## config.mk

```make
export PLATFORM = asap7
export DESIGN_NAME = fifo256x1_ctrl
export DESIGN_NICKNAME = d
export VERILOG_FILES = /design/src/rtl/fifo256x1_pkg.sv /design/src/rtl/fifo256x1_ctrl.sv
export SDC_FILE = /design/constraint.sdc
export NUM_CORES = 1
export LEC_CHECK = 0
export CAP_MARGIN = 10
export CORE_MARGIN = 1
export CORE_UTILIZATION = 62
export CORNER = WC
export CTS_CLUSTER_DIAMETER = 50
export DETAILED_ROUTE_END_ITERATION = 10
export DONT_BUFFER_PORTS = 1
export PLACE_DENSITY = 0.76
export SETUP_SLACK_MARGIN = 20.0
export SYNTH_ARGS = -nofsm -noshare
export SYNTH_HDL_FRONTEND = slang
export SYNTH_SLANG_ARGS = --single-unit
```

## constraint.sdc

```tcl
# times in ps, capacitances in fF
create_clock -name CLK -period 780 [get_ports CLK]
set_clock_uncertainty 20 [all_clocks]
set_input_delay 195 -clock CLK [delete_from_list [all_inputs] [get_ports CLK]]
set_output_delay 195 -clock CLK [all_outputs]
set_load 10 [all_outputs]
```

## src/rtl/fifo256x1_pkg.sv

```systemverilog
// rtl/fifo256x1_pkg.sv - shared constants and state type for the 256x1 FIFO controller
package fifo256x1_pkg;

    localparam int FIFO_DEPTH = 256;
    localparam int FIFO_AW    = 8;
    localparam int FIFO_CW    = 9;

    localparam logic [FIFO_CW-1:0] PROG_FULL_MIN  = 9'd1;
    localparam logic [FIFO_CW-1:0] PROG_FULL_MAX  = 9'd256;
    localparam logic [FIFO_CW-1:0] PROG_EMPTY_MAX = 9'd255;

    typedef struct packed {
        logic [FIFO_AW-1:0] wr_ptr;
        logic [FIFO_AW-1:0] rd_ptr;
        logic [FIFO_CW-1:0] count;
        logic               dout;
        logic               valid;
        logic               full;
        logic               empty;
        logic               prog_full;
        logic               prog_empty;
        logic               overflow;
        logic               underflow;
    } fifo_state_t;

    localparam fifo_state_t FIFO_STATE_RST = '{
        wr_ptr:     '0,
        rd_ptr:     '0,
        count:      '0,
        dout:       1'b0,
        valid:      1'b0,
        full:       1'b0,
        empty:      1'b1,
        prog_full:  1'b0,
        prog_empty: 1'b1,
        overflow:   1'b0,
        underflow:  1'b0
    };

    function automatic logic [FIFO_CW-1:0] clamp_thresh(
        input logic [FIFO_CW-1:0] val,
        input logic [FIFO_CW-1:0] lo,
        input logic [FIFO_CW-1:0] hi
    );
        if (val < lo)
            return lo;
        else if (val > hi)
            return hi;
        else
            return val;
    endfunction

endpackage

```

## src/rtl/fifo256x1_ctrl.sv

```systemverilog
// rtl/fifo256x1_ctrl.sv - pointer, count and flag control for a RAM256X1D-backed 256x1 FIFO
module fifo256x1_ctrl
    import fifo256x1_pkg::*;
#(
    parameter logic                IS_CLK_INVERTED   = 1'b0,
    parameter logic [FIFO_CW-1:0]  PROG_FULL_THRESH  = 9'd240,
    parameter logic [FIFO_CW-1:0]  PROG_EMPTY_THRESH = 9'd16
) (
    input  logic               CLK,
    input  logic               RSTN,
    input  logic               WR_EN,
    input  logic               DIN,
    input  logic               RD_EN,
    output logic               DOUT,
    output logic               VALID,
    output logic               FULL,
    output logic               EMPTY,
    output logic               PROG_FULL,
    output logic               PROG_EMPTY,
    output logic               OVERFLOW,
    output logic               UNDERFLOW,
    output logic [FIFO_CW-1:0] COUNT,
    output logic               RAM_WE,
    output logic [FIFO_AW-1:0] RAM_A,
    output logic [FIFO_AW-1:0] RAM_DPRA,
    output logic               RAM_D,
    input  logic               RAM_DPO
);

    // Out-of-range thresholds are pinned to the nearest legal value.
    localparam logic [FIFO_CW-1:0] PF_TH = clamp_thresh(PROG_FULL_THRESH, PROG_FULL_MIN, PROG_FULL_MAX);
    localparam logic [FIFO_CW-1:0] PE_TH = clamp_thresh(PROG_EMPTY_THRESH, 9'd0, PROG_EMPTY_MAX);

    fifo_state_t st = FIFO_STATE_RST;
    fifo_state_t st_nxt;
    logic        wa;
    logic        ra;

    assign wa = WR_EN & ~st.full;
    assign ra = RD_EN & ~st.empty;

    assign RAM_WE   = wa;
    assign RAM_D    = DIN;
    assign RAM_A    = st.wr_ptr;
    assign RAM_DPRA = st.rd_ptr;

    always_comb begin
        st_nxt           = st;
        st_nxt.wr_ptr    = st.wr_ptr + FIFO_AW'(wa);
        st_nxt.rd_ptr    = st.rd_ptr + FIFO_AW'(ra);
        st_nxt.valid     = ra;
        st_nxt.overflow  = WR_EN & st.full;
        st_nxt.underflow = RD_EN & st.empty;
        if (ra)
            st_nxt.dout = RAM_DPO;
        case ({wa, ra})
            2'b10:   st_nxt.count = st.count + 9'd1;
            2'b01:   st_nxt.count = st.count - 9'd1;
            default: st_nxt.count = st.count;
        endcase
        st_nxt.full       = (st_nxt.count == FIFO_CW'(FIFO_DEPTH));
        st_nxt.empty      = (st_nxt.count == '0);
        st_nxt.prog_full  = (st_nxt.count >= PF_TH);
        st_nxt.prog_empty = (st_nxt.count <= PE_TH);
    end

    // The RAM's WCLK inversion must match, so the commit edge is chosen here at elaboration.
    generate
        if (IS_CLK_INVERTED) begin : g_neg
            always_ff @(negedge CLK) begin
                if (!RSTN)
                    st <= FIFO_STATE_RST;
                else
                    st <= st_nxt;
            end
        end else begin : g_pos
            always_ff @(posedge CLK) begin
                if (!RSTN)
                    st <= FIFO_STATE_RST;
                else
                    st <= st_nxt;
            end
        end
    endgenerate

    assign DOUT       = st.dout;
    assign VALID      = st.valid;
    assign FULL       = st.full;
    assign EMPTY      = st.empty;
    assign PROG_FULL  = st.prog_full;
    assign PROG_EMPTY = st.prog_empty;
    assign OVERFLOW   = st.overflow;
    assign UNDERFLOW  = st.underflow;
    assign COUNT      = st.count;

endmodule
```

==> results of run 1 <==
[state kept, by name (all words and copies together), names as in the netlist]
signal,count
COUNT,9
DOUT,1
EMPTY,1
FULL,1
OVERFLOW,1
PROG_EMPTY,1
PROG_FULL,1
RAM_A,8
RAM_DPRA,8
UNDERFLOW,1
VALID,1
[final timing paths]
check             endpoint  slack [ps]  cells after the start
setup / recovery     EMPTY         132                     10
hold / removal    RAM_A[4]          82                      2
setup reg to reg     EMPTY         132                     10
hold reg to reg   RAM_A[4]          82                      2
[synth_stat cells (all sizes together)]
master  number
OA211        3
NOR3         2
XNOR2       14
NAND2       11
OR4          1
AO21         8
AO32         3
DFFHQN      33
OR3          8
AOI21        1
AND3        20
AND2        15
NOR2         8
INV         38
OR5          1
OR2          6
OAI21        1
AND5         3
BUF          8
AND4         4
AOI211       2
FA           1
OA21         3
[logic make-up after synthesis]
kind of cell	share of synthesized area, %
buf+inv	9.86
simple gates	31.5
fa+ha+maj	0.826
xor+xnor	9.45
compound gates	9.45
flops	39.0
[through the flow]
| stage | util, % | cells | power [mW] | hold slack, ps |
|---|---|---|---|---|
| 2_1_floorplan | - | 194 | 0.0974 | 79.3 |
| 3_3_place_gp | 65.8 | 235 | 0.0991 | 81.5 |
| 3_5_place_dp | 65.8 | 235 | 0.0995 | 83.0 |
| 4_1_cts | 68.4 | 243 | 0.130 | 83.3 |
| 5_1_grt | 68.4 | 243 | 0.133 | 79.4 |
| 6_report | 68.4 | 243 | 0.130 | 82.5 |
[worst reg2reg max path, delay by kind of cell (launching register included)]
kind / cells / stage delay (ps)
simple gates: 6 / 296
flops: 1 / 115
fa+ha+maj: 1 / 82
compound gates: 2 / 64
xor+xnor: 1 / 58
[layout make-up]
cell class | instances | area [um^2] | area share [%]
timing repair buffer | 3 | 0.219 | 0.822
tap | 46 | 1.34 | 5.04
multi-input combinational | 115 | 12.6 | 47.5
inverter | 38 | 1.78 | 6.69
clock inverter | 1 | 0.0729 | 0.274
clock buffer | 7 | 0.919 | 3.45
sequential | 33 | 9.62 | 36.2
[metal layers]
layer,vias to the layer above,global-route usage (%),share of wire [%]
M2,793,15.3,35
M3,105,14.8,46
M6,0,0,0
M5,0,3.84,6.4
M7,-,0,0
M4,30,4.39,12
M1,611,-,-
[power groups by stage]
| stage | Sequential, mW | Combinational, mW | Clock, mW |
|---|---|---|---|
| 2_1_floorplan | 0.0514 | 0.0461 | 0 |
| 4_1_cts | 0.0506 | 0.0473 | 0.0322 |
| 3_3_place_gp | 0.0523 | 0.0468 | 0 |
| 6_report | 0.0506 | 0.0471 | 0.0319 |
| 3_5_place_dp | 0.0523 | 0.0472 | 0 |
| 5_1_grt | 0.0509 | 0.0488 | 0.0332 |
==> flow_summary.json, run 1 <==
{
  "status": "complete, no violations",
  "cts-buffers-inserted": 5,
  "cp_slowest_stage_delay_ps": 115,
  "cp.required_ps": 824,
  "final_cell_mix": "INVx1, DFFHQNx1, AND3x1",
  "p_int_mw": 0.0796,
  "dr.pass1.iters": 3,
  "grt.total_usage_pct": 7.76,
  "setup_violations": 0,
  "syn2layout_area_growth_pct": 7.67,
  "yosys.area.top_type": "DFFHQNx1",
  "max_slew_margin_pct": 43.8,
  "fmax_ghz": 1.54,
  "drive_above_1_share_pct": 29.4,
  "crit_arrival_ps": 692,
  "fillers": 223,
  "hold_viol": 0,
  "synth-seq-cells": 33,
  "nets": 203,
  "fin_tns_setup_ps": 0,
  "synth_warnings": 1,
  "drv_cap": 0,
  "netlist_top_cells_area": "DFFHQNx1, AND3x1, INVx1",
  "die_h_um": 8.31,
  "grt_pass1_vias": 1454,
  "clkLatencyLatePin_ps": 79,
  "synth.distinct_cells": 32,
  "slowest_stage": "DFFHQNx1",
  "rows": 23,
  "post-place-ws_ps": 65.1,
  "synth_area_per_cell_um2": 0.127,
  "tightest_slew_ps": 180,
  "critPathKind": "flop to flop",
  "swShare_pct": 38.3,
  "clkPwrFrac_pct": 24.6,
  "path_buf_inv": 0,
  "powerDensity_nw_per_um2": 4870,
  "first_iter_violations": 54,
  "die_w_um": 8.31,
  "cts_root_buf": "BUFx2",
  "placed_cell_area_um2": 25.6,
  "antenna_cells": 0,
  "dieArea_um2": 69.1,
  "port_buffers": 0,
  "hp-start": "RAM_A[4]",
  "pwr-share-seq_pct": 39.0,
  "cts.sinks": 33,
  "post_cts_resized": 0,
  "wl_um": 407,
  "syn_inst": 194,
  "ctsHoldBuffers": 0,
  "switchingPower_mw": 0.0497,
  "synthesis.area_um2": 24.7,
  "dr_total_vias": 1539,
  "crit_family": "simple AND/OR/NAND/NOR gates",
  "period_needed_ps": 648,
  "coreArea_um2": 38.9,
  "hpwl_um": 311,
  "crit_chain": "AND2x4, AND2x4, FAx1, AND4x1, AND4x1, OA21x2, XNOR2x2, NOR2x1, AND3x1, AO21x2",
  "cts_tree": "done",
  "p_comb_share_pct": 36.4,
  "cts_setup_buffers": 0,
  "wl_m3_um": 187,
  "drv_slew": 0,
  "min_path_type": "flop to flop",
  "gr-total-overflow": 0,
  "htreeDepth": 2,
  "r2r_start": "EMPTY",
  "clk_pin_slew_ps": 54,
  "final_cell_area_um2": 26.6,
  "syn_nets": 201,
  "drc": 0,
  "clock_path_buffers": 2,
  "wl_per_cell_um": 1.67,
  "finalWorstSetupSlack_ps": 132,
  "path_max_fanout": 11,
  "grt_pass1_wl_um": 663,
  "vias_per_cell": 6.33,
  "yosys.area.top_type_share_pct": 39.0,
  "grt_start_max_net_pins": 28,
  "final_common_cell": "INVx1",
  "start_util_pct": 63.5,
  "ir_drop_mv": 2.02,
  "io_pins": 41,
  "gp_congestion": 0.555,
  "rsz0062_at_grt": "no",
  "p_leak_nw": 324,
  "end_kind": "flop",
  "wl_m2_um": 144,
  "worst_setup_path_start_kind": "flop",
  "seq_area_frac_synth_pct": 39.0,
  "routed-wl-m4_um": 49,
  "startpoint": "EMPTY",
  "ant_nets": 0,
  "final.period_utilization_pct": 83.1
}
Note: power is estimated with default switching activity, not from simulation.
==> run 2: changes to the inputs <==
- CORE_UTILIZATION: 62 -> 56
- PLACE_DENSITY: 0.76 -> 0.73
- clock period: 780 -> 579 ps (I/O delays scaled with it)
==> run 2 against run 1 <==
- register-to-register slack worse by 110 ps
- wire length up 4.4%
- largest power group is now combinational cells
- global-route usage down 0.38 points
- maximum frequency up 16%
- sequential share of layout area down 1.7 points
- critical path depth unchanged
- first-iteration DRC count down 46%
- combinational power up 50%
- critical path type unchanged
- clock-buffer cell count unchanged
- hold slack worse by 44 ps
- core utilization down 3.0 points
- largest cell class unchanged
- clock power up 33%
==> flow_summary.json, run 2 (synthesis results as in run 1) <==
{
  "drv_cap": 0,
  "syn2layout_area_growth_pct": 13.0,
  "critPathKind": "flop to flop",
  "gp_congestion": 0.494,
  "min_path_type": "input port to flop",
  "globalRoutem4Util_pct": 3.16,
  "max_slew_margin_pct": 44.1,
  "worst_setup_path_start_kind": "flop",
  "crit_chain": "NAND2x2, AND2x4, FAx1, AND4x1, AND4x1, OA21x2, XNOR2x2, NOR2x2, AND3x1, AO21x2",
  "dr_total_vias": 1634,
  "cts_root_buf": "BUFx2",
  "rows": 24,
  "drc": 0,
  "rsz0062_at_grt": "yes",
  "start_util_pct": 57.9,
  "nets": 219,
  "cpMostUsedCell": "AND4x1",
  "clk_pin_slew_ps": 51,
  "cts.sinks": 33,
  "p_leak_nw": 351,
  "p_int_mw": 0.111,
  "p_comb_share_pct": 39.3,
  "tightest_slew_ps": 179,
  "final_cell_mix": "INVx1, DFFHQNx1, BUFx2",
  "port_buffers": 0,
  "powerDensity_nw_per_um2": 6430,
  "cts_tree": "done",
  "dr.pass1.iters": 3,
  "fillers": 228,
  "hpwl_um": 332,
  "io_pins": 41,
  "gr-total-overflow": 0,
  "grt_start_max_net_pins": 28,
  "hold_viol": 0,
  "setup_violations": 0,
  "cp.required_ps": 616,
  "largest_reg_flops": 9,
  "final.period_utilization_pct": 96.5,
  "reg2reg_slack_ps": 20,
  "clock_path_buffers": 2,
  "grt_pass1_wl_um": 710,
  "wl_per_cell_um": 1.63,
  "total_power_mw": 0.180,
  "place_inst": 252,
  "pwr-share-seq_pct": 37.1,
  "antenna_cells": 0,
  "cts-buffers-inserted": 5,
  "end_kind": "flop",
  "wl_um": 425,
  "die_h_um": 8.64,
  "final_common_cell": "INVx1",
  "crit_arrival_ps": 596,
  "coreArea_um2": 42.7,
  "clkLatencyLatePin_ps": 78,
  "period_needed_ps": 559,
  "ant_nets": 0,
  "fin_cells": 261,
  "fmax_ghz": 1.79,
  "dieArea_um2": 74.7,
  "grt_pass1_vias": 1615,
  "hold-worst-slack_ps": 38.3,
  "drive_above_1_share_pct": 35.2,
  "ir_drop_mv": 1.43,
  "path_max_fanout": 3,
  "cp_slowest_stage_delay_ps": 101,
  "drv_slew": 0,
  "vias_per_cell": 6.26,
  "die_w_um": 8.64,
  "utilization_pct": 65.4,
  "clkPwrFrac_pct": 23.6,
  "grtUsagem2_pct": 14.5,
  "switchingPower_mw": 0.0679,
  "grt.busiest_layer": "M3",
  "status": "complete, no violations",
  "grt.total_usage_pct": 7.39,
  "swShare_pct": 37.9,
  "htreeDepth": 2,
  "slowest_stage": "DFFHQNx1",
  "first_iter_violations": 29,
  "m3_usage_pct": 14.8
}
[run 2: path summary, 6_finish.rpt]
| path | startpoint | endpoint | cells past startpoint |
|---|---|---|---|
| min | RSTN | RAM_DPRA[5] | 1 |
| max reg2reg | FULL | EMPTY | 10 |
| min reg2reg | RAM_DPRA[6] | RAM_DPRA[6] | 2 |
| max | FULL | EMPTY | 10 |
[run 2: layer usage]
layer	up-vias	part of all wire [%]	routed length, um
M1	645	-	-
M2	849	34	145
M3	109	49	208
M4	31	11	46
M5	0	5.9	25
M6	0	0	0
M7	-	0	0
[run 2: stage by stage]
stage / setup TNS (ps) / worst slack [ps] / cell area, um^2
6_report: 0 / 20.4 / 27.9
5_1_grt: 0 / 9.03 / 27.9
4_1_cts: 0 / 21.4 / 27.8
3_5_place_dp: -79.8 / -28.4 / 26.8
3_3_place_gp: -31.4 / -14.1 / 26.8
2_1_floorplan: -269 / -80.0 / 24.8
[run 2: repair_timing]
item,CTS,global route
gates resized for setup,0,2
setup endpoints to repair,0,4
setup buffers,0,1
hold buffers,0,0
[run 2: cell type report]
type	instances	area, um^2	area share [%]
inverters	38	1.78	6.37
clock buffers	7	0.919	3.29
multi-input cells	115	12.7	45.5
clock inverters	1	0.0729	0.261
well taps	48	1.40	5.02
flip-flops and latches	33	9.62	34.5
repair buffers	19	1.41	5.07
[run 2: power by group through the flow]
stage	Combinational, mW	Clock (mW)	Sequential [mW]
6_report	0.0706	0.0423	0.0666
5_1_grt	0.0731	0.0444	0.0671
4_1_cts	0.0694	0.0426	0.0669
3_5_place_dp	0.0691	0	0.0693
3_3_place_gp	0.0686	0	0.0692
2_1_floorplan	0.0627	0	0.0691
[run 2: critical path, delay by kind of cell, from the launching register on]
kind,cells,cell delay (ps)
adders and majority gates,1,56
DFF,1,101
and+or+nand+nor,6,237
xor gates and xnor gates,1,59
AOI/OAI and AO/OA,2,65
==> run 3: changes to the inputs <==
- PLACE_DENSITY: 0.73 -> default
- PLACE_DENSITY_LB_ADDON: default -> 0.25
==> run 3 against run 2 <==
- flip-flop and latch count unchanged
- via count shrank 2.1%
- maximum frequency increased by 0.35%
- critical path depth unchanged
- combinational power down 1%
- sequential power increased by 0.6%
- die area is the same
- largest power group unchanged
==> flow_summary.json, run 3 (synthesis results as in run 1) <==
{
  "final_common_cell": "INVx1",
  "fin_tns_setup_ps": 0,
  "grt.total_usage_pct": 7.09,
  "placed_cell_area_um2": 26.7,
  "hold_viol": 0,
  "ant_nets": 0,
  "clk_pin_slew_ps": 49,
  "drv_cap": 0,
  "nets": 219,
  "cts_tree": "done",
  "die_h_um": 8.64,
  "port_buffers": 0,
  "critPathKind": "flop to flop",
  "hpwl_um": 323,
  "vias_per_cell": 6.13,
  "rows": 24,
  "post-place-ws_ps": -24.0,
  "io_pins": 41,
  "tightest_slew_ps": 178,
  "p_leak_nw": 342,
  "drive_above_1_share_pct": 35.2,
  "first_iter_violations": 16,
  "period_needed_ps": 557,
  "setup_violations": 0,
  "die_w_um": 8.64,
  "place_inst": 251,
  "final_cell_area_um2": 27.5,
  "crit_arrival_ps": 592,
  "grt_pass1_vias": 1595,
  "status": "complete, no violations",
  "cpMostUsedCell": "AND4x1",
  "slowest_stage": "DFFHQNx1",
  "end_kind": "flop",
  "clkLatencyLatePin_ps": 76,
  "cts-buffers-inserted": 5,
  "antenna_cells": 0,
  "syn2layout_area_growth_pct": 11.4,
  "dr.pass1.iters": 4,
  "rsz0062_at_grt": "yes",
  "fillers": 237,
  "start_util_pct": 57.9,
  "top_layer": "M5",
  "gr-total-overflow": 0,
  "cp_slowest_stage_delay_ps": 101,
  "drv_slew": 0,
  "crit_chain": "NAND2x2, AND2x4, FAx1, AND4x1, AND4x1, OA21x2, XNOR2x2, NOR2x2, AND3x1, AO21x2",
  "largest_reg_flops": 9,
  "wl_per_cell_um": 1.61,
  "wl_m2_um": 139,
  "wl_m3_um": 209,
  "final.period_utilization_pct": 96.1,
  "finalWorstSetupSlack_ps": 22.3,
  "powerDensity_nw_per_um2": 6010,
  "gp_congestion": 0.496,
  "routed-wl-m4_um": 51,
  "dieArea_um2": 74.7,
  "cts_root_buf": "BUFx2",
  "path_max_fanout": 3,
  "fmax_ghz": 1.80,
  "max_slew_margin_pct": 44.3,
  "cts.sinks": 33,
  "drc": 0,
  "grt_start_max_net_pins": 28,
  "cp.required_ps": 615,
  "worst_setup_path_start_kind": "flop",
  "min_path_type": "input port to flop",
  "clock_path_buffers": 2,
  "htreeDepth": 2,
  "fin_cells": 261,
  "wl_um": 421,
  "dr_total_vias": 1600,
  "ir_drop_mv": 1.21,
  "hold-worst-slack_ps": 39.1,
  "grt_pass1_wl_um": 680,
  "final_cell_mix": "INVx1, DFFHQNx1, BUFx2",
  "coreArea_um2": 42.7
}
run 3: cell count changes in the layout (fill, tap and decap cells not counted):
cell | previous run | this run
BUFx2 | 22 | 24
BUFx3 | 2 | 1
BUFx24 | 1 | 0
run 3: what timing repair did:
| item | CTS | global route |
|---|---|---|
| endpoints found under the setup margin | 1 | 4 |
| setup buffers | 1 | 1 |
| hold buffers | 0 | 0 |
| pin swaps | 1 | 11 |
| gates resized for setup | 1 | 1 |
run 3: worst paths after layout:
path	start	to	slack, ps	depth (start not counted)
worst max-delay path	FULL	EMPTY	22	10
worst min-delay path	RD_EN	UNDERFLOW	39	1
worst max register to register	FULL	EMPTY	22	10
worst min register to register	RAM_DPRA[6]	RAM_DPRA[6]	83	2
run 3: cell type report:
cell class	count	area, um^2	area share, %
clock inverters	1	0.0729	0.265
repair buffers	19	1.40	5.08
clock buffers	7	0.554	2.01
multi-input cells	115	12.7	46.1
well taps	48	1.40	5.08
inverters	38	1.78	6.46
flip-flops and latches	33	9.62	35.0
run 3: metrics by stage:
step	util [%]	power [mW]
floorplan	-	0.132
global placement	62.5	0.137
detailed placement	62.5	0.138
CTS	64.2	0.166
global route	64.5	0.170
finish	64.5	0.165
run 3: report_power, final:
group          internal (mW)  switching, mW  total [mW]
combinational         0.0251         0.0443      0.0696
clock                 0.0112         0.0175      0.0288
sequential            0.0622        0.00463      0.0670
run 3: layer usage:
layer	track usage (%)	vias to the layer above
M3	14.7	100
M5	3.02	0
M7	0	-
M6	0	0
M2	12.8	830
M4	4.03	26
M1	-	644
run 3: critical path, delay by kind of cell, from the launching register on:
| kind | cells | cell delay [ps] |
|---|---|---|
| flip-flops | 1 | 101 |
| XOR/XNOR | 1 | 59 |
| adder cells (fa/ha/maj) | 1 | 55 |
| AND/OR/NAND/NOR | 6 | 236 |
| AO/OA/AOI/OAI | 2 | 63 |
